File: config.mk
export PLATFORM = asap7
export DESIGN_NAME = id_control
export DESIGN_NICKNAME = d
export VERILOG_FILES = /design/src/rtl/mips_pkg.sv /design/src/rtl/id_decode.sv /design/src/rtl/id_control.sv
export SDC_FILE = /design/constraint.sdc
export NUM_CORES = 1
export LEC_CHECK = 0
export CAP_MARGIN = 10
export CORE_MARGIN = 0.75
export CORE_UTILIZATION = 40
export CORNER = BC
export DETAILED_ROUTE_END_ITERATION = 10
export DONT_BUFFER_PORTS = 1
export HOLD_SLACK_MARGIN = 15.0
export SETUP_SLACK_MARGIN = 20.0
export SLEW_MARGIN = 20
export SYNTH_ARGS = -nofsm -noshare
export SYNTH_HDL_FRONTEND = slang
export SYNTH_SLANG_ARGS = --single-unit
File: constraint.sdc
# times in ps, capacitances in fF
create_clock -name clk -period 660 [get_ports clk]
set_input_delay 132 -clock clk [delete_from_list [all_inputs] [get_ports clk]]
set_output_delay 132 -clock clk [all_outputs]
set_load 1 [all_outputs]
File: src/rtl/mips_pkg.sv
`default_nettype none
// ============================================================================
//  Module      : mips_pkg
//  Description : Shared MIPS decode constants and record types. Holds the
//                opcode map, the immediate-extension encodings and the
//                packed records passed between decode and the ID/EX stage.
//  Revision    : 1.0  initial release
// ============================================================================
package mips_pkg;

    // Primary opcodes, instr[31:26]
    localparam logic [5:0] OP_RTYPE = 6'h00;
    localparam logic [5:0] OP_BEQ   = 6'h04;
    localparam logic [5:0] OP_BNE   = 6'h05;
    localparam logic [5:0] OP_ADDI  = 6'h08;
    localparam logic [5:0] OP_ADDIU = 6'h09;
    localparam logic [5:0] OP_SLTI  = 6'h0A;
    localparam logic [5:0] OP_SLTIU = 6'h0B;
    localparam logic [5:0] OP_ANDI  = 6'h0C;
    localparam logic [5:0] OP_ORI   = 6'h0D;
    localparam logic [5:0] OP_XORI  = 6'h0E;
    localparam logic [5:0] OP_LUI   = 6'h0F;
    localparam logic [5:0] OP_LW    = 6'h23;
    localparam logic [5:0] OP_SW    = 6'h2B;

    // Immediate extension unit control: bit1 = lui placement, bit0 = signed.
    // 2'b11 is reserved and never produced.
    localparam logic [1:0] EXT_ZERO = 2'b00;
    localparam logic [1:0] EXT_SIGN = 2'b01;
    localparam logic [1:0] EXT_LUI  = 2'b10;

    // Output of the combinational decoder for the IF/ID instruction word.
    typedef struct packed {
        logic        known;        // opcode is one the pipeline implements
        logic [1:0]  ext_type;
        logic        alu_src_imm;
        logic        reg_write;
        logic        mem_read;
        logic        mem_write;
        logic        uses_rt;      // rt is a source operand (R-type, sw, beq, bne)
        logic [4:0]  dest_reg;
        logic [4:0]  rs;
        logic [4:0]  rt;
        logic [15:0] imm;
    } dec_t;

    // Contents of the ID/EX pipeline register. All-zero is the bubble.
    typedef struct packed {
        logic        valid;
        logic        alu_src_imm;
        logic        reg_write;
        logic        mem_read;
        logic        mem_write;
        logic        illegal;
        logic [4:0]  dest_reg;
        logic [1:0]  ext_type;
        logic [15:0] imm;
    } idex_t;

    // Opcode field of an instruction word.
    function automatic logic [5:0] opcode_of(input logic [31:0] word);
        return word[31:26];
    endfunction

endpackage : mips_pkg
`default_nettype wire

File: src/rtl/id_decode.sv
`default_nettype none
// ============================================================================
//  Module      : id_decode
//  Description : Purely combinational decode of the IF/ID instruction word
//                into ID/EX control fields, register indices and immediate.
//  Revision    : 1.0  initial release
// ============================================================================
module id_decode
    import mips_pkg::*;
(
    input  logic [31:0] instr,
    output dec_t        ctrl
);

    logic [5:0] opcode;
    logic [4:0] rt_field;
    logic [4:0] rd_field;

    assign opcode   = opcode_of(instr);
    assign rt_field = instr[20:16];
    assign rd_field = instr[15:11];

    // Opcode table: control bits, extension mode and destination selection
    always_comb begin
        ctrl      = '0;
        ctrl.rs   = instr[25:21];
        ctrl.rt   = rt_field;
        ctrl.imm  = instr[15:0];
        unique case (opcode)
            OP_RTYPE: begin
                ctrl.known     = 1'b1;
                ctrl.ext_type  = EXT_ZERO;
                ctrl.reg_write = 1'b1;
                ctrl.uses_rt   = 1'b1;
                ctrl.dest_reg  = rd_field;
            end
            OP_ADDI, OP_ADDIU, OP_SLTI, OP_SLTIU: begin
                ctrl.known       = 1'b1;
                ctrl.ext_type    = EXT_SIGN;
                ctrl.alu_src_imm = 1'b1;
                ctrl.reg_write   = 1'b1;
                ctrl.dest_reg    = rt_field;
            end
            OP_ANDI, OP_ORI, OP_XORI: begin
                ctrl.known       = 1'b1;
                ctrl.ext_type    = EXT_ZERO;
                ctrl.alu_src_imm = 1'b1;
                ctrl.reg_write   = 1'b1;
                ctrl.dest_reg    = rt_field;
            end
            OP_LUI: begin
                ctrl.known       = 1'b1;
                ctrl.ext_type    = EXT_LUI;
                ctrl.alu_src_imm = 1'b1;
                ctrl.reg_write   = 1'b1;
                ctrl.dest_reg    = rt_field;
            end
            OP_LW: begin
                ctrl.known       = 1'b1;
                ctrl.ext_type    = EXT_SIGN;
                ctrl.alu_src_imm = 1'b1;
                ctrl.reg_write   = 1'b1;
                ctrl.mem_read    = 1'b1;
                ctrl.dest_reg    = rt_field;
            end
            OP_SW: begin
                // Store: immediate address offset, rt is the data source
                ctrl.known       = 1'b1;
                ctrl.ext_type    = EXT_SIGN;
                ctrl.alu_src_imm = 1'b1;
                ctrl.mem_write   = 1'b1;
                ctrl.uses_rt     = 1'b1;
            end
            OP_BEQ, OP_BNE: begin
                // Branches compare rs against rt in the ALU; the sign-extended
                // offset goes to the branch adder, not the ALU operand mux.
                ctrl.known    = 1'b1;
                ctrl.ext_type = EXT_SIGN;
                ctrl.uses_rt  = 1'b1;
            end
            default: begin
                ctrl.known = 1'b0;
            end
        endcase
    end

endmodule : id_decode
`default_nettype wire

File: src/rtl/id_control.sv
`default_nettype none
// ============================================================================
//  Module      : id_control
//  Description : Instruction-decode stage control. Detects load-use hazards,
//                arbitrates flush / downstream stall / hazard / normal load,
//                owns the ID/EX pipeline register and a saturating count of
//                front-end stall cycles.
//  Revision    : 1.0  initial release
// ============================================================================
module id_control
    import mips_pkg::*;
#(
    parameter int CNT_W = 16
) (
    input  logic             clk,
    input  logic             rst_n,
    input  logic             instr_valid,
    input  logic [31:0]      instr,
    input  logic             ex_stall,
    input  logic             flush,
    output logic [1:0]       extension_type,
    output logic             stall_if,
    output logic             valid_q,
    output logic             alu_src_imm_q,
    output logic             reg_write_q,
    output logic             mem_read_q,
    output logic             mem_write_q,
    output logic [4:0]       dest_reg_q,
    output logic [1:0]       ext_type_q,
    output logic [15:0]      imm_q,
    output logic             illegal_q,
    output logic [CNT_W-1:0] stall_cycles
);

    dec_t             dec;
    idex_t            idex_q;
    idex_t            idex_next;
    logic             idex_hold;
    logic             load_use;
    logic [CNT_W-1:0] stall_cnt_q;

    id_decode u_decode (
        .instr (instr),
        .ctrl  (dec)
    );

    // A load currently in ID/EX produces its data too late for an instruction
    // in ID that reads the loaded register. $zero is never a real dependency,
    // and unknown opcodes read nothing, so neither can cause a stall.
    assign load_use = instr_valid
                    & idex_q.valid
                    & idex_q.mem_read
                    & (idex_q.dest_reg != 5'd0)
                    & dec.known
                    & ((dec.rs == idex_q.dest_reg)
                       | ((dec.rt == idex_q.dest_reg) & dec.uses_rt));

    // Flush wins over both stall sources; reset forces the front end to run.
    assign stall_if       = rst_n & ~flush & (ex_stall | load_use);
    assign extension_type = dec.ext_type;

    // Next ID/EX contents: bubble unless a valid, known instruction can advance
    always_comb begin
        idex_next = '0;
        idex_hold = 1'b0;
        if (flush) begin
            idex_next = '0;
        end else if (ex_stall) begin
            idex_hold = 1'b1;
        end else if (load_use || !instr_valid) begin
            idex_next = '0;
        end else if (!dec.known) begin
            idex_next.illegal = 1'b1;
        end else begin
            idex_next.valid       = 1'b1;
            idex_next.alu_src_imm = dec.alu_src_imm;
            idex_next.reg_write   = dec.reg_write;
            idex_next.mem_read    = dec.mem_read;
            idex_next.mem_write   = dec.mem_write;
            idex_next.dest_reg    = dec.dest_reg;
            idex_next.ext_type    = dec.ext_type;
            idex_next.imm         = dec.imm;
        end
    end

    // ID/EX pipeline register, held while the downstream stage is stalled
    always_ff @(posedge clk) begin
        if (!rst_n) begin
            idex_q <= '0;
        end else if (!idex_hold) begin
            idex_q <= idex_next;
        end
    end

    // Saturating stall-cycle counter
    always_ff @(posedge clk) begin
        if (!rst_n) begin
            stall_cnt_q <= '0;
        end else if (stall_if && (stall_cnt_q != {CNT_W{1'b1}})) begin
            stall_cnt_q <= stall_cnt_q + 1'b1;
        end
    end

    assign valid_q       = idex_q.valid;
    assign alu_src_imm_q = idex_q.alu_src_imm;
    assign reg_write_q   = idex_q.reg_write;
    assign mem_read_q    = idex_q.mem_read;
    assign mem_write_q   = idex_q.mem_write;
    assign illegal_q     = idex_q.illegal;
    assign dest_reg_q    = idex_q.dest_reg;
    assign ext_type_q    = idex_q.ext_type;
    assign imm_q         = idex_q.imm;
    assign stall_cycles  = stall_cnt_q;

endmodule : id_control
`default_nettype wire

File: asap7_excerpts/config.mk
# From asap7/config.mk (excerpt)
# A value set with ?= is a default, which the design's own settings replace.
export DONT_USE_CELLS          = *x1p*_ASAP7* *xp*_ASAP7*
export DONT_USE_CELLS          += SDF* ICG*
export IO_PLACER_H             ?= M4
export IO_PLACER_V             ?= M5
export MIN_ROUTING_LAYER       ?= M2
export MIN_CLK_ROUTING_LAYER   ?= M4
export MAX_ROUTING_LAYER       ?= M7
File: asap7_excerpts/tech.lef
# From asap7/lef/asap7_tech_1x_201209.lef (excerpt)
LAYER M2
  TYPE ROUTING ;
  DIRECTION HORIZONTAL ;
  WIDTH 0.018 ;
  PITCH 0.045 0.036 ;
END M2
LAYER M3
  TYPE ROUTING ;
  DIRECTION VERTICAL ;
  PITCH 0.036 ;
  WIDTH 0.018 ;
END M3
LAYER M4
  TYPE ROUTING ;
  DIRECTION HORIZONTAL ;
  PITCH 0.048 ;
  WIDTH 0.024 ;
END M4
LAYER M5
  TYPE ROUTING ;
  DIRECTION VERTICAL ;
  PITCH 0.048 ;
  WIDTH 0.024 ;
END M5
LAYER M6
  TYPE ROUTING ;
  DIRECTION HORIZONTAL ;
  PITCH 0.064 ;
  WIDTH 0.032 ;
END M6
LAYER M7
  TYPE ROUTING ;
  DIRECTION VERTICAL ;
  PITCH 0.064 ;
  WIDTH 0.032 ;
  TYPE ROUTING ;
  DIRECTION VERTICAL ;
END M7
# From asap7/lef/asap7sc7p5t_28_R_1x_220121a.lef (excerpt)
SITE asap7sc7p5t
  CLASS CORE ;
  SIZE 0.054 BY 0.270 ;
END asap7sc7p5t
File: asap7_excerpts/setRC.tcl
# From asap7/setRC.tcl (excerpt)
# kohm/um and fF/um, for estimates until the routed wires are extracted.
set_layer_rc -layer M2 -resistance 4.62311E-02 -capacitance 1.84542E-01
set_layer_rc -layer M3 -resistance 3.63251E-02 -capacitance 1.53955E-01
set_layer_rc -layer M4 -resistance 2.03083E-02 -capacitance 1.89434E-01
set_layer_rc -layer M5 -resistance 1.93005E-02 -capacitance 1.71593E-01
set_layer_rc -layer M6 -resistance 1.18619E-02 -capacitance 1.76146E-01
set_layer_rc -layer M7 -resistance 1.25311E-02 -capacitance 1.47030E-01
set_wire_rc -signal -resistance 3.23151E-02 -capacitance 1.73323E-01
set_wire_rc -clock -resistance 5.13971E-02 -capacitance 1.44549E-01
File: asap7_excerpts/cells.lib
/* Parts of the Liberty data used for synthesis and timing (excerpt, values as in the source).
   Cells: for some kinds of gate, the type with the most total area after synthesis of run 1. It
   also covers part of the worst setup path after layout of run 1. Delay tables are given for some
   arcs of that path. Where several tables fit an arc's edges, the slowest sets its delay; tables
   that set no delay on this path are left out. All files have the units and conditions of the
   first. Other cells, attributes and tables are omitted. */
/* asap7/lib/NLDM/asap7sc7p5t_AO_RVT_FF_nldm_211120.lib.gz */
library (asap7sc7p5t_AO_RVT_FF_nldm_211120) {
  delay_model : table_lookup;
  capacitive_load_unit (1,ff);
  leakage_power_unit : "1pW";
  time_unit : "1ps";
  voltage_unit : "1V";
  input_threshold_pct_fall : 50;
  input_threshold_pct_rise : 50;
  nom_temperature : 0;
  nom_voltage : 0.77;
  output_threshold_pct_fall : 50;
  output_threshold_pct_rise : 50;
  slew_lower_threshold_pct_fall : 10;
  slew_lower_threshold_pct_rise : 10;
  slew_upper_threshold_pct_fall : 90;
  slew_upper_threshold_pct_rise : 90;
  operating_conditions (PVT_0P77V_0C) {
    process : 1;
    temperature : 0;
    voltage : 0.77;
  }
  lu_table_template (delay_template_7x7_x1) {
    variable_1 : input_net_transition;
    variable_2 : total_output_net_capacitance;
  }
  cell (AO211x2_ASAP7_75t_R) {
    area : 0.23328;
    pin (Y) {
      direction : output;
      function : "(A1 * A2) + (B) + (C)";
      timing () {
        related_pin : "C";
        timing_sense : positive_unate;
        timing_type : combinational;
        when : "(A1 * !A2 * !B)";
        cell_fall (delay_template_7x7_x1) {
          index_1 ("5, 10, 20, 40, 80, 160, 320");
          index_2 ("1.44, 2.88, 5.76, 11.52, 23.04, 46.08, 92.16");
          values ( \
            "16.0451, 18.5376, 22.6648, 29.91, 43.5409, 70.3462, 123.819", \
            "17.4305, 19.9253, 24.1194, 31.3648, 44.9511, 71.7808, 125.26", \
            "20.1324, 22.6113, 26.7289, 33.9786, 47.6125, 74.4247, 127.898", \
            "23.9748, 26.5362, 30.7553, 38.1883, 51.88, 78.707, 132.185", \
            "29.3042, 31.9051, 36.1497, 43.5792, 57.4114, 84.4443, 137.91", \
            "35.9565, 38.8431, 43.2636, 50.7201, 64.4597, 91.3542, 145.17", \
            "44.3456, 47.6703, 52.5368, 60.2668, 74.0569, 100.876, 154.536" \
          );
        }
      }
    }
    pin (A1) {
      direction : input;
      capacitance : 0.99904;
    }
    pin (A2) {
      direction : input;
      capacitance : 0.946684;
    }
    pin (B) {
      direction : input;
      capacitance : 0.903784;
    }
    pin (C) {
      direction : input;
      capacitance : 0.944065;
    }
  }
  cell (AO32x1_ASAP7_75t_R) {
    area : 0.11664;
    leakage_power () {
      value : 81.0493;
    }
    pin (Y) {
      direction : output;
      function : "(A1 * A2 * A3) + (B1 * B2)";
    }
    pin (A1) {
      direction : input;
      capacitance : 0.555933;
    }
    pin (A2) {
      direction : input;
      capacitance : 0.469737;
    }
    pin (A3) {
      direction : input;
      capacitance : 0.517448;
    }
    pin (B1) {
      direction : input;
      capacitance : 0.485909;
    }
    pin (B2) {
      direction : input;
      capacitance : 0.443089;
    }
  }
}
/* asap7/lib/NLDM/asap7sc7p5t_INVBUF_RVT_FF_nldm_220122.lib.gz */
library (asap7sc7p5t_INVBUF_RVT_FF_nldm_211120) {
  cell (INVx1_ASAP7_75t_R) {
    area : 0.04374;
    leakage_power () {
      value : 32.6162;
    }
    pin (Y) {
      direction : output;
      function : "!A";
    }
    pin (A) {
      direction : input;
      capacitance : 0.683716;
    }
  }
}
/* asap7/lib/NLDM/asap7sc7p5t_SIMPLE_RVT_FF_nldm_211120.lib.gz */
library (asap7sc7p5t_SIMPLE_RVT_FF_nldm_250407) {
  lu_table_template (delay_template_7x7) {
    variable_1 : input_net_transition;
    variable_2 : total_output_net_capacitance;
  }
  cell (AND2x2_ASAP7_75t_R) {
    area : 0.08748;
    cell_leakage_power : 91.3895;
    leakage_power () {
      value : 91.3895;
    }
    pin (Y) {
      direction : output;
      function : "(A * B)";
    }
    pin (A) {
      direction : input;
      capacitance : 0.565527;
    }
    pin (B) {
      direction : input;
      capacitance : 0.577011;
    }
  }
  cell (OR5x1_ASAP7_75t_R) {
    area : 0.11664;
    pin (Y) {
      direction : output;
      function : "(A) + (B) + (C) + (D) + (E)";
      timing () {
        related_pin : "E";
        timing_sense : positive_unate;
        timing_type : combinational;
        cell_fall (delay_template_7x7) {
          index_1 ("5, 10, 20, 40, 80, 160, 320");
          index_2 ("0.72, 1.44, 2.88, 5.76, 11.52, 23.04, 46.08");
          values ( \
            "31.5083, 34.6834, 39.835, 48.3359, 63.0679, 90.3514, 143.77", \
            "32.3439, 35.5111, 40.6736, 49.1681, 63.9006, 91.1815, 144.6", \
            "33.7983, 36.968, 42.1233, 50.6051, 65.3382, 92.6386, 146.06", \
            "36.176, 39.3605, 44.5211, 53.0345, 67.7755, 95.0875, 148.482", \
            "39.1863, 42.4702, 47.7857, 56.4203, 71.3412, 98.781, 152.188", \
            "43.464, 46.8916, 52.3713, 61.2829, 76.4368, 104.05, 157.606", \
            "50.9656, 54.6716, 60.5459, 69.905, 85.5438, 113.487, 167.243" \
          );
        }
      }
    }
    pin (A) {
      direction : input;
      capacitance : 0.56734;
    }
    pin (B) {
      direction : input;
      capacitance : 0.522478;
    }
    pin (C) {
      direction : input;
      capacitance : 0.520474;
    }
    pin (D) {
      direction : input;
      capacitance : 0.52088;
    }
    pin (E) {
      direction : input;
      capacitance : 0.561649;
    }
  }
  cell (XNOR2x2_ASAP7_75t_R) {
    area : 0.16038;
    pin (Y) {
      direction : output;
      function : "(A * B) + (!A * !B)";
      timing () {
        related_pin : "B";
        timing_sense : negative_unate;
        timing_type : combinational;
        when : "!A";
        cell_fall (delay_template_7x7) {
          index_1 ("5, 10, 20, 40, 80, 160, 320");
          index_2 ("1.44, 2.88, 5.76, 11.52, 23.04, 46.08, 92.16");
          values ( \
            "24.56, 27.1547, 31.4057, 38.8004, 52.5193, 79.3931, 132.907", \
            "25.7601, 28.3497, 32.6001, 39.9901, 53.7281, 80.5736, 134.113", \
            "27.6704, 30.2613, 34.5213, 41.9206, 55.6373, 82.525, 136.033", \
            "30.3133, 32.8804, 37.1038, 44.4967, 58.2212, 85.0833, 138.608", \
            "34.0129, 36.5606, 40.8017, 48.1692, 61.8567, 88.7215, 142.259", \
            "38.8308, 41.4018, 45.6585, 53.0398, 66.7461, 93.5975, 147.034", \
            "44.7823, 47.3656, 51.6344, 59.0338, 72.7726, 99.6366, 153.142" \
          );
        }
      }
    }
    pin (A) {
      direction : input;
      capacitance : 1.08224;
    }
    pin (B) {
      direction : input;
      capacitance : 1.01434;
    }
  }
}
/* asap7/lib/NLDM/asap7sc7p5t_SEQ_RVT_FF_nldm_220123.lib */
library (asap7sc7p5t_SEQ_RVT_FF_nldm_220123) {
  cell (DFFHQNx1_ASAP7_75t_R) {
    area : 0.2916;
    leakage_power () {
      value : 150.698;
    }
    pin (QN) {
      direction : output;
      function : "IQN";
    }
    pin (CLK) {
      direction : input;
      capacitance : 0.52201;
    }
    pin (D) {
      direction : input;
      capacitance : 0.62135;
    }
    ff (IQN,IQNN) {
      clocked_on : "CLK";
      next_state : "!D";
    }
  }
}
-- Use of the excerpt's cells after synthesis of run 1
- instances and area (cell type ; number ; area (µm²)):
    DFFHQNx1 ; 45 ; 13.122
    AO32x1 ; 28 ; 3.266
    INVx1 ; 59 ; 2.581
    AND2x2 ; 27 ; 2.362
    XNOR2x2 ; 7 ; 1.123
    OR5x1 ; 6 ; 0.700
    AO211x2 ; 2 ; 0.467
    types not in the excerpt (23) ; 121 ; 12.276
    all cells ; 295 ; 35.896

-- Worst setup path after layout of run 1, arc by arc
Loads are pin plus wire capacitance. Wire resistance can move a delay away from a plain table lookup.
- path kind: input to output
- arrival at the input port: 132.0 ps
- arc by arc (cell type ; arc ; transitions ; wire delay to the input (ps) ; input transition (ps) ; fanout ; load capacitance (fF) ; cell delay (ps) ; output arrival (ps)):
    XNOR2x2 ; B to Y ; rise to fall ; 0.1 ; 0.3 ; 1 ; 0.75 ; 22.2 ; 154.3
    OR5x1 ; E to Y ; fall to fall ; 0.1 ; 7.2 ; 1 ; 1.06 ; 33.3 ; 187.6
    AO211x2 ; C to Y ; fall to fall ; 0.1 ; 13.1 ; 1 ; 1.12 ; 17.7 ; 205.4
    AO211x2 ; A2 to Y ; fall to fall ; 0.1 ; 6.9 ; 8 ; 5.87 ; 24.0 ; 229.5
    AO21x1 ; A2 to Y ; fall to fall ; 0.7 ; 19.5 ; 6 ; 6.03 ; 30.6 ; 260.9
    INVx1 ; A to Y ; fall to rise ; 0.5 ; 34.1 ; 1 ; 1.21 ; 13.1 ; 274.5
- arrival time: 274.6 ps
- required time: 528.0 ps
- path slack: 253.4 ps

==> impl_results.md, run 1 <==
- WL final: 716 µm
- WP data arrival: 275 ps
- Final net count: 321
- Global route total overflow: 0
- Core Util, Final: 43.4%
- Number of buffers created by CTS: 5
- Row count: 34
- Die area: 120 µm²
- Worst-Skew Late Latency: 42 ps
- Post-CTS setup buffers: 0
- DR vias/cell: 7.30
- Startpoint types: primary input
- Worst Skew: 4.25 ps
- Core area: 86.8 µm²
- Sequential share of the synthesized area: 36.6%
- Final period util: 61.6%
- Max-slew headroom: 68.5%
- DP Wirelength: 526 µm
- Worst R2R Path Depth: 7
- CP max FO: 8
- Cell Area, Synth: 35.9 µm²
- Setup violations, final: 0
- IO Count: 85
- Wire length of the first global-routing pass: 1170 µm
- Diodes inserted: 0
- DP Worst Slack: 254 ps
- Root Buffer: BUFx2
- Setup ws final: 253 ps
- CTS Buffer Depth: 2
- Cells after synthesis: 295
- Drt first pass iters: 4
- Final ANT Viol Nets: 0
- Tot Pwr: 203 µW
- Syn. warnings: 1
- Vias in the first global route: 2431
- Total GRT Usage: 7.38%
- Fmax: 2460 MHz
- Leading cell type in the layout, fill and taps excluded: INVx1
- Leak Pwr: 23.1 nW
- R2R Setup Slk: 374 ps
- CTS tree: built
- Avg Inst Size Synth: 0.122 µm²
- Total of max-cap violations: 0
- PD cells: 5390 nW/µm²
- Netlist cell types: 30
- CP Data Required Time: 528 ps
- Share of layout cells above drive strength 1: 25.3%
- IO buf count: 0
- Outcome: completed
- DRC viols: 0
- Reg clk slew, reported paths: 32 ps
- WHS: 44.2 ps
- Setup crit end kind: primary output
- Via count: 2577
- RSZ-0062 raised after global routing: false
- Initial cell density of the core: 41.4%
- Least-Margin Pin Slew: 101 ps
- Hold_buf cts: 0
- Clock H-tree levels: 2
- WL per Instance: 2.03 µm
- Min-Delay Path Class: reg -> reg
- Placer Congestion: 0.567
- Net Count, Synth: 332
- Hold Vio Cnt, Final: 0
- CTS Sinks: 45
- Die Width: 11.0 µm
- Hold Path Stages: 1
- Largest net degree at the start of global routing: 47
- Synthesis-to-finish area growth: 4.79%
- CTS resizes: 0
- Number of DRC markers in iteration 0: 54
- Most frequent cells in the layout: INVx1 (59), DFFHQNx1 (45), AO32x1 (28)
- Kind of critical path: in -> out
- Max-slew violations: 0
- #FFs+latches synth: 45
- Final min period: 407 ps
- Die height: 11.0 µm
- Setup TNS: 0 ps
- VDD IR max: 0.00152 V
## sequential cells by signal, summed over array words and instances, names as in the netlist
register       count
alu_src_imm_q      1
dest_reg_q         5
ext_type_q         2
illegal_q          1
imm_q             16
mem_read_q         1
mem_write_q        1
reg_write_q        1
stall_cycles      16
valid_q            1
## worst paths after layout
kind	startpoint	end
setup / recovery	instr[20]	stall_if
hold / removal	stall_cycles[15]	stall_cycles[15]
setup reg to reg	stall_cycles[4]	stall_cycles[11]
hold reg to reg	stall_cycles[15]	stall_cycles[15]
## cell usage after synthesis
| cell | count | area, µm² |
|---|---|---|
| OR4x1 | 5 | 0.510 |
| INVx1 | 59 | 2.58 |
| OR3x2 | 3 | 0.306 |
| AO31x2 | 5 | 1.17 |
| OR3x1 | 10 | 0.875 |
| OA211x2 | 4 | 0.467 |
| XNOR2x2 | 7 | 1.12 |
| AND3x1 | 18 | 1.57 |
| AND4x1 | 3 | 0.306 |
| NAND2x1 | 4 | 0.350 |
| BUFx6f | 3 | 0.437 |
| OAI21x1 | 7 | 0.816 |
| AND2x2 | 27 | 2.36 |
| AO22x1 | 1 | 0.131 |
| OA21x2 | 6 | 0.612 |
| NOR2x1 | 9 | 0.787 |
| OR2x4 | 1 | 0.117 |
| NAND3x1 | 1 | 0.160 |
| OR5x1 | 6 | 0.700 |
| AO21x2 | 1 | 0.102 |
| XOR2x2 | 1 | 0.160 |
| BUFx2 | 15 | 1.09 |
| OR2x2 | 5 | 0.437 |
| AOI21x1 | 4 | 0.467 |
| OR4x2 | 2 | 0.233 |
| AO32x1 | 28 | 3.27 |
| AND5x1 | 1 | 0.117 |
| DFFHQNx1 | 45 | 13.1 |
| AO211x2 | 2 | 0.467 |
| AO21x1 | 12 | 1.05 |
## power breakdown
group          internal, mW  switching, mW  total, mW
Combinational       0.00557        0.00654     0.0121
Sequential            0.103       0.000454      0.103
Clock                0.0511         0.0359     0.0870
Total                 0.160         0.0429      0.203
## metrics by stage
step,std cells,area (µm²)
finish,353,37.6
global route,353,37.6
CTS,353,37.6
detailed placement,345,36.3
global placement,345,36.3
floorplan,295,35.9
## final cells by class
| class | instances | area (µm²) |
|---|---|---|
| inverters | 59 | 2.58 |
| flip-flops and latches | 45 | 13.1 |
| clock buffers | 8 | 1.27 |
| well taps | 68 | 1.98 |
| multi-input cells | 173 | 18.7 |
| fillers | 458 | 49.1 |
## cells by family after synthesis
| group | count (synthesis) | synth area share (%) |
|---|---|---|
| XOR/XNOR | 8 | 3.57 |
| buffers and inverters | 77 | 11.5 |
| AO/OA/AOI/OAI | 70 | 23.8 |
| AND/OR/NAND/NOR | 95 | 24.6 |
| flip-flops | 45 | 36.6 |
## layer usage
metal,track usage (%),share of wire (%),wire length [µm],up-vias
M7,0,0,0,-
M6,0,0,0,0
M5,3.20,7.4,53,0
M4,3.97,11,82,57
M3,13.5,44,312,182
M2,15.6,37,267,1342
M1,-,-,-,996
## worst max-delay path: stages
cell     delay [ps]
XNOR2x2          22
OR5x1            33
AO211x2          18
AO211x2          24
AO21x1           31
INVx1            13
No activity file was read; power rests on OpenSTA's default activity.
==> inputs of run 2 (changes only) <==
==> constraint.sdc (replaced) <==
# times in ps, capacitances in fF
create_clock -name clk -period 340 [get_ports clk]
set_input_delay 68 -clock clk [delete_from_list [all_inputs] [get_ports clk]]
set_output_delay 68 -clock clk [all_outputs]
set_load 1 [all_outputs]
==> impl_results.md, run 2 (synthesis results as in run 1) <==
- Outcome: completed (unchanged)
- Via count: 2509 (was 2577)
- Synthesis-to-finish area growth: 3.82% (was 4.79%)
- Clock H-tree levels: 2 (unchanged)
- Worst R2R Start: stall_cycles[4] (unchanged)
- Kind of critical path: reg -> out (was in -> out)
- Post-CTS setup buffers: 0 (unchanged)
- CTS resizes: 0 (unchanged)
- Final period util: 91.2%
- Internal power: 274 µW (was 160 µW)
- Largest net degree at the start of global routing: 47 (unchanged)
- Worst R2R Path Depth: 7 (unchanged)
- Final net count: 321 (unchanged)
- Setup crit end kind: primary output (unchanged)
- Global route total overflow: 0 (unchanged)
- IO buf count: 0 (unchanged)
- VDD IR max: 0.00285 V (was 0.00152 V)
- Max-slew violations: 0 (unchanged)
- Initial cell density of the core: 41.4% (unchanged)
- IO Count: 85 (unchanged)
- CTS Sinks: 45 (unchanged)
- Worst Hold End: stall_cycles[4] (was stall_cycles[15])
- Leak Pwr: 22.7 nW (was 23.1 nW)
- WL per Instance: 2.01 µm (was 2.03 µm)
- Core area: 86.8 µm² (unchanged)
- Seq pwr share: 56.9% (was 51.1%)
- Setup ws final: 29.9 ps (was 253 ps)
- Least-Margin Pin Slew: 105 ps (was 101 ps)
- Max-slew headroom: 67.2% (was 68.5%)
- Hold Crit Start: rst_n (was stall_cycles[15])
- Root Buffer: BUFx2 (unchanged)
- Clk pwr share: 36.5% (was 42.9%)
- Leading cell type in the layout, fill and taps excluded: INVx1 (unchanged)
- DP Worst Slack: 58.5 ps (was 254 ps)
- Total of fill cells in the finished design: 451 (was 458)
- Hold Path Stages: 1 (unchanged)
- Fmax: 3230 MHz
- Total GRT Usage: 7.28% (was 7.38%)
- Diodes inserted: 0 (unchanged)
- Vias in the first global route: 2391 (was 2431)
- Startpoint types: register (was primary input)
- CP Data Required Time: 272 ps (was 528 ps)
- Worst Skew: 4.63 ps (was 4.25 ps)
- CTS Buffer Depth: 2 (unchanged)
- PD cells: 9480 nW/µm² (was 5390 nW/µm²)
- Row count: 34 (unchanged)
- Reg clk slew, reported paths: 31 ps (was 32 ps)
- Setup TNS: 0 ps (unchanged)
- Share of layout cells above drive strength 1: 25.6% (was 25.3%)
- Drt first pass iters: 4 (unchanged)
- Wire length of the first global-routing pass: 1150 µm (was 1170 µm)
- Most frequent cells in the layout: INVx1 (59), DFFHQNx1 (44), AO32x1 (28) (was INVx1 (59), DFFHQNx1 (45), AO32x1 (28))
- Number of buffers created by CTS: 5 (unchanged)
- Die area: 120 µm² (unchanged)
- Logic pwr share: 6.6% (was 6.0%)
- Switching share of power: 22.3% (was 21.2%)
- DP Wirelength: 532 µm (was 526 µm)
- Final min period: 310 ps
- Die Width: 11.0 µm (unchanged)
- Setup violations, final: 0 (unchanged)
- Total of max-cap violations: 0 (unchanged)
- Die height: 11.0 µm (unchanged)
- Number of DRC markers in iteration 0: 86 (was 54)
- CP max FO: 8 (unchanged)
- Min-Delay Path Class: in -> reg (was reg -> reg)
- WP data arrival: 242 ps (was 275 ps)
- R2R Setup Slk: 61 ps (was 374 ps)
- Hold Vio Cnt, Final: 0 (unchanged)
- Final ANT Viol Nets: 0 (unchanged)
- DR vias/cell: 7.11 (was 7.30)
- Worst-Skew Late Latency: 41 ps (was 42 ps)
- Placer Congestion: 0.563 (was 0.567)
- Psw: 78.7 µW (was 42.9 µW)
- WL final: 710 µm (was 716 µm)
- CTS tree: built (unchanged)
- RR Endpoint: stall_cycles[11] (unchanged)
- DRC viols: 0 (unchanged)
- Hold_buf cts: 0 (unchanged)
- RSZ-0062 raised after global routing: false (unchanged)
[run 2: cell count changes in the layout (fill, tap and decap cells not counted)]
cell | previous run | this run
DFFHQNx1 | 45 | 44
DFFHQNx2 | 0 | 1
BUFx2 | 5 | 6
BUFx24 | 1 | 0
[run 2: metrics by stage]
stage | cells | total power [mW] | hold WS [ps] | area [µm²] | util (%)
after floorplan | 295 | 0.237 | 40.3 | 35.9 | -
after global placement | 345 | 0.232 | 42.5 | 36.3 | 41.9
after detailed placement | 345 | 0.232 | 42.8 | 36.3 | 41.9
after CTS | 353 | 0.355 | 23.8 | 37.3 | 42.9
after global routing | 353 | 0.363 | 21.8 | 37.3 | 43.0
final | 353 | 0.353 | 23.9 | 37.3 | 43.0
[run 2: area by class of cell]
type	count	area, µm²	area share, %
Clock buffer	8	0.904	2.43
Tap cell	68	1.98	5.32
Multi-Input combinational cell	173	18.7	50.1
Inverter	59	2.58	6.92
Sequential cell	45	13.1	35.3
[run 2: layer usage]
metal  share of wire, %  wire, µm  vias up  GRT usage [%]
M7                    0         0        -              0
M6                    0         0        0              0
M5                  7.0        50        0           2.99
M4                   14        96       59           4.73
M3                   43       305      186           13.4
M2                   36       259     1268           14.7
M1                    -         -      996              -
[run 2: critical path, stage by stage (launching register included)]
cell and delay, ps:
DFFHQNx1 51, XNOR2x2 29, OR5x1 33, AO211x2 17, AO211x2 24, AO21x1 31
INVx1 13
[run 2: worst max-delay path by stage]
stage / endpoint / start / cells after the start
2_1_floorplan: stall_if / instr[29] / 7
3_3_place_gp: stall_cycles[11] / stall_cycles[4] / 7
3_5_place_dp: stall_cycles[11] / stall_cycles[4] / 7
4_1_cts: stall_if / dest_reg_q[0] / 6
5_1_grt: stall_if / dest_reg_q[4] / 6
6_report: stall_if / dest_reg_q[4] / 6
[run 2: power groups by stage]
| stage | clock (mW) | sequential [mW] | combinational [mW] |
|---|---|---|---|
| after global routing | 0.137 | 0.201 | 0.0249 |
| after detailed placement | 0 | 0.209 | 0.0236 |
| after global placement | 0 | 0.209 | 0.0235 |
| final | 0.129 | 0.201 | 0.0235 |
| after floorplan | 0 | 0.209 | 0.0287 |
| after CTS | 0.131 | 0.201 | 0.0236 |
==> inputs of run 3 (changes only) <==
--- a/config.mk
+++ b/config.mk
@@ -12,6 +12,7 @@
 export DETAILED_ROUTE_END_ITERATION = 10
 export DONT_BUFFER_PORTS = 1
 export HOLD_SLACK_MARGIN = 15.0
+export REMOVE_ABC_BUFFERS = 1
 export SETUP_SLACK_MARGIN = 20.0
 export SLEW_MARGIN = 20
 export SYNTH_ARGS = -nofsm -noshare
==> impl_results.md, run 3 (synthesis results as in run 1) <==
- Max-slew headroom: 65.2% (was 67.2%)
- DP Wirelength: 557 µm (was 532 µm)
- Global route total overflow: 0 (unchanged)
- Startpoint types: register (unchanged)
- WL final: 753 µm (was 710 µm)
- CTS resizes: 0 (unchanged)
- PD cells: 8980 nW/µm² (was 9480 nW/µm²)
- Core area: 86.8 µm² (unchanged)
- IO Count: 85 (unchanged)
- Final net count: 321 (unchanged)
- Worst R2R Start: stall_cycles[0] (was stall_cycles[4])
- Min-Delay Path Class: in -> reg (unchanged)
- Hold Path Stages: 1 (unchanged)
- CTS tree: built (unchanged)
- Largest net degree at the start of global routing: 47 (unchanged)
- Die height: 11.0 µm (unchanged)
- Leading cell type in the layout, fill and taps excluded: INVx1 (unchanged)
- Die area: 120 µm² (unchanged)
- Diodes inserted: 0 (unchanged)
- Initial cell density of the core: 41.4% (unchanged)
- Clock H-tree levels: 2 (unchanged)
- Reg clk slew, reported paths: 31 ps (about the same)
- Post-CTS setup buffers: 0 (unchanged)
- Placer Congestion: 0.557 (was 0.563)
- CTS Sinks: 45 (unchanged)
- Core Util, Final: 42.7% (was 43.0%)
- Final ANT Viol Nets: 0 (unchanged)
- Drt first pass iters: 4 (unchanged)
- Max-slew violations: 0 (unchanged)
- Total of max-cap violations: 0 (unchanged)
- WL per Instance: 2.14 µm (was 2.01 µm)
- Fmax: 3220 MHz (was 3230 MHz)
- CP Data Required Time: 272 ps (about the same)
- Outcome: completed (unchanged)
- Tot Pwr: 332 µW (was 353 µW)
- Total GRT Usage: 7.56% (was 7.28%)
- DR vias/cell: 7.26 (was 7.11)
- Vias in the first global route: 2395 (was 2391)
- Wire length of the first global-routing pass: 1170 µm (was 1150 µm)
- DRC viols: 0 (unchanged)
- Most frequent cells in the layout: INVx1 (59), DFFHQNx1 (45), AO32x1 (28) (was INVx1 (59), DFFHQNx1 (44), AO32x1 (28))
- Final min period: 311 ps (was 310 ps)
- Worst Hold End: mem_write_q (was stall_cycles[4])
- R2R Setup Slk: 63 ps (was 61 ps)
- Hold_buf cts: 0 (unchanged)
- Kind of critical path: reg -> out (unchanged)
- Die Width: 11.0 µm (unchanged)
- CP max FO: 8 (unchanged)
- Hold Vio Cnt, Final: 0 (unchanged)
- Worst R2R Path Depth: 7 (unchanged)
- Number of buffers created by CTS: 5 (unchanged)
- CTS Buffer Depth: 2 (unchanged)
- Via count: 2557 (was 2509)
- Final period util: 91.4% (was 91.2%)
- Worst Skew: 4.80 ps (was 4.63 ps)
- Least-Margin Pin Slew: 111 ps (was 105 ps)
- Hold Crit Start: instr[29] (was rst_n)
- RR Endpoint: stall_cycles[9] (was stall_cycles[11])
- Worst-Skew Late Latency: 42 ps (was 41 ps)
- Synthesis-to-finish area growth: 3.13% (was 3.82%)
- WHS: 28.5 ps (was 23.9 ps)
- Number of DRC markers in iteration 0: 55 (was 86)
- IO buf count: 0 (unchanged)
- Root Buffer: BUFx2 (unchanged)
- # placed instances: 345 (unchanged)
- VDD IR max: 0.00190 V (was 0.00285 V)
- Leak Pwr: 22.4 nW (was 22.7 nW)
- RSZ-0062 raised after global routing: false (unchanged)
- WP data arrival: 243 ps (was 242 ps)
- Fin cells: 352 (was 353)
- Row count: 34 (unchanged)
- Setup crit end kind: primary output (unchanged)
- Share of layout cells above drive strength 1: 25.0% (was 25.6%)
- Setup TNS: 0 ps (unchanged)
- Setup violations, final: 0 (unchanged)
==> run 3: where the power goes <==
group	switching, mW	total (mW)	leakage, nW	internal, mW
clock	0.0663	0.108	0.495	0.0417
sequential	0.000893	0.201	7.42	0.200
combinational	0.0128	0.0236	14.5	0.0108
==> run 3: worst max-delay path: stages (launching register included) <==
cell and delay [ps]:
DFFHQNx1 53, XNOR2x2 29, OR5x1 33, AO211x2 17
AO211x2 25, AO21x1 30, INVx1 13
==> run 3: area by class of cell <==
class | count | area, µm²
Fill cell | 448 | 49.7
Multi-Input combinational cell | 173 | 18.7
Sequential cell | 45 | 13.1
Inverter | 59 | 2.58
Tap cell | 68 | 1.98
Clock buffer | 6 | 0.598
Clock inverter | 1 | 0.0729
==> run 3: routing by layer <==
metal	share of wire, %	track usage [%]	vias to the layer above	wire, µm
M4	13	4.26	45	101
M6	0	0	0	0
M5	6.8	2.96	0	51
M7	0	0	-	0
M3	42	13.5	197	315
M2	38	16.5	1320	285
M1	-	-	995	-
==> run 3: worst max path at each step <==
stage,end,from,slack (ps),depth (start not counted)
2_1_floorplan,stall_if,instr[20],71,6
3_3_place_gp,stall_if,instr[20],63,6
3_5_place_dp,stall_cycles[9],stall_cycles[4],61,7
4_1_cts,stall_if,dest_reg_q[4],27,6
5_1_grt,stall_if,dest_reg_q[4],20,6
6_report,stall_if,dest_reg_q[4],29,6
==> run 3: through the flow <==
| stage | worst slack [ps] | instance area [µm²] |
|---|---|---|
| CTS | 27.2 | 37.0 |
| global route | 20.3 | 37.0 |
| floorplan | 70.6 | 34.4 |
| global placement | 63.3 | 36.3 |
| detailed placement | 61.5 | 36.3 |
| finish | 29.2 | 37.0 |
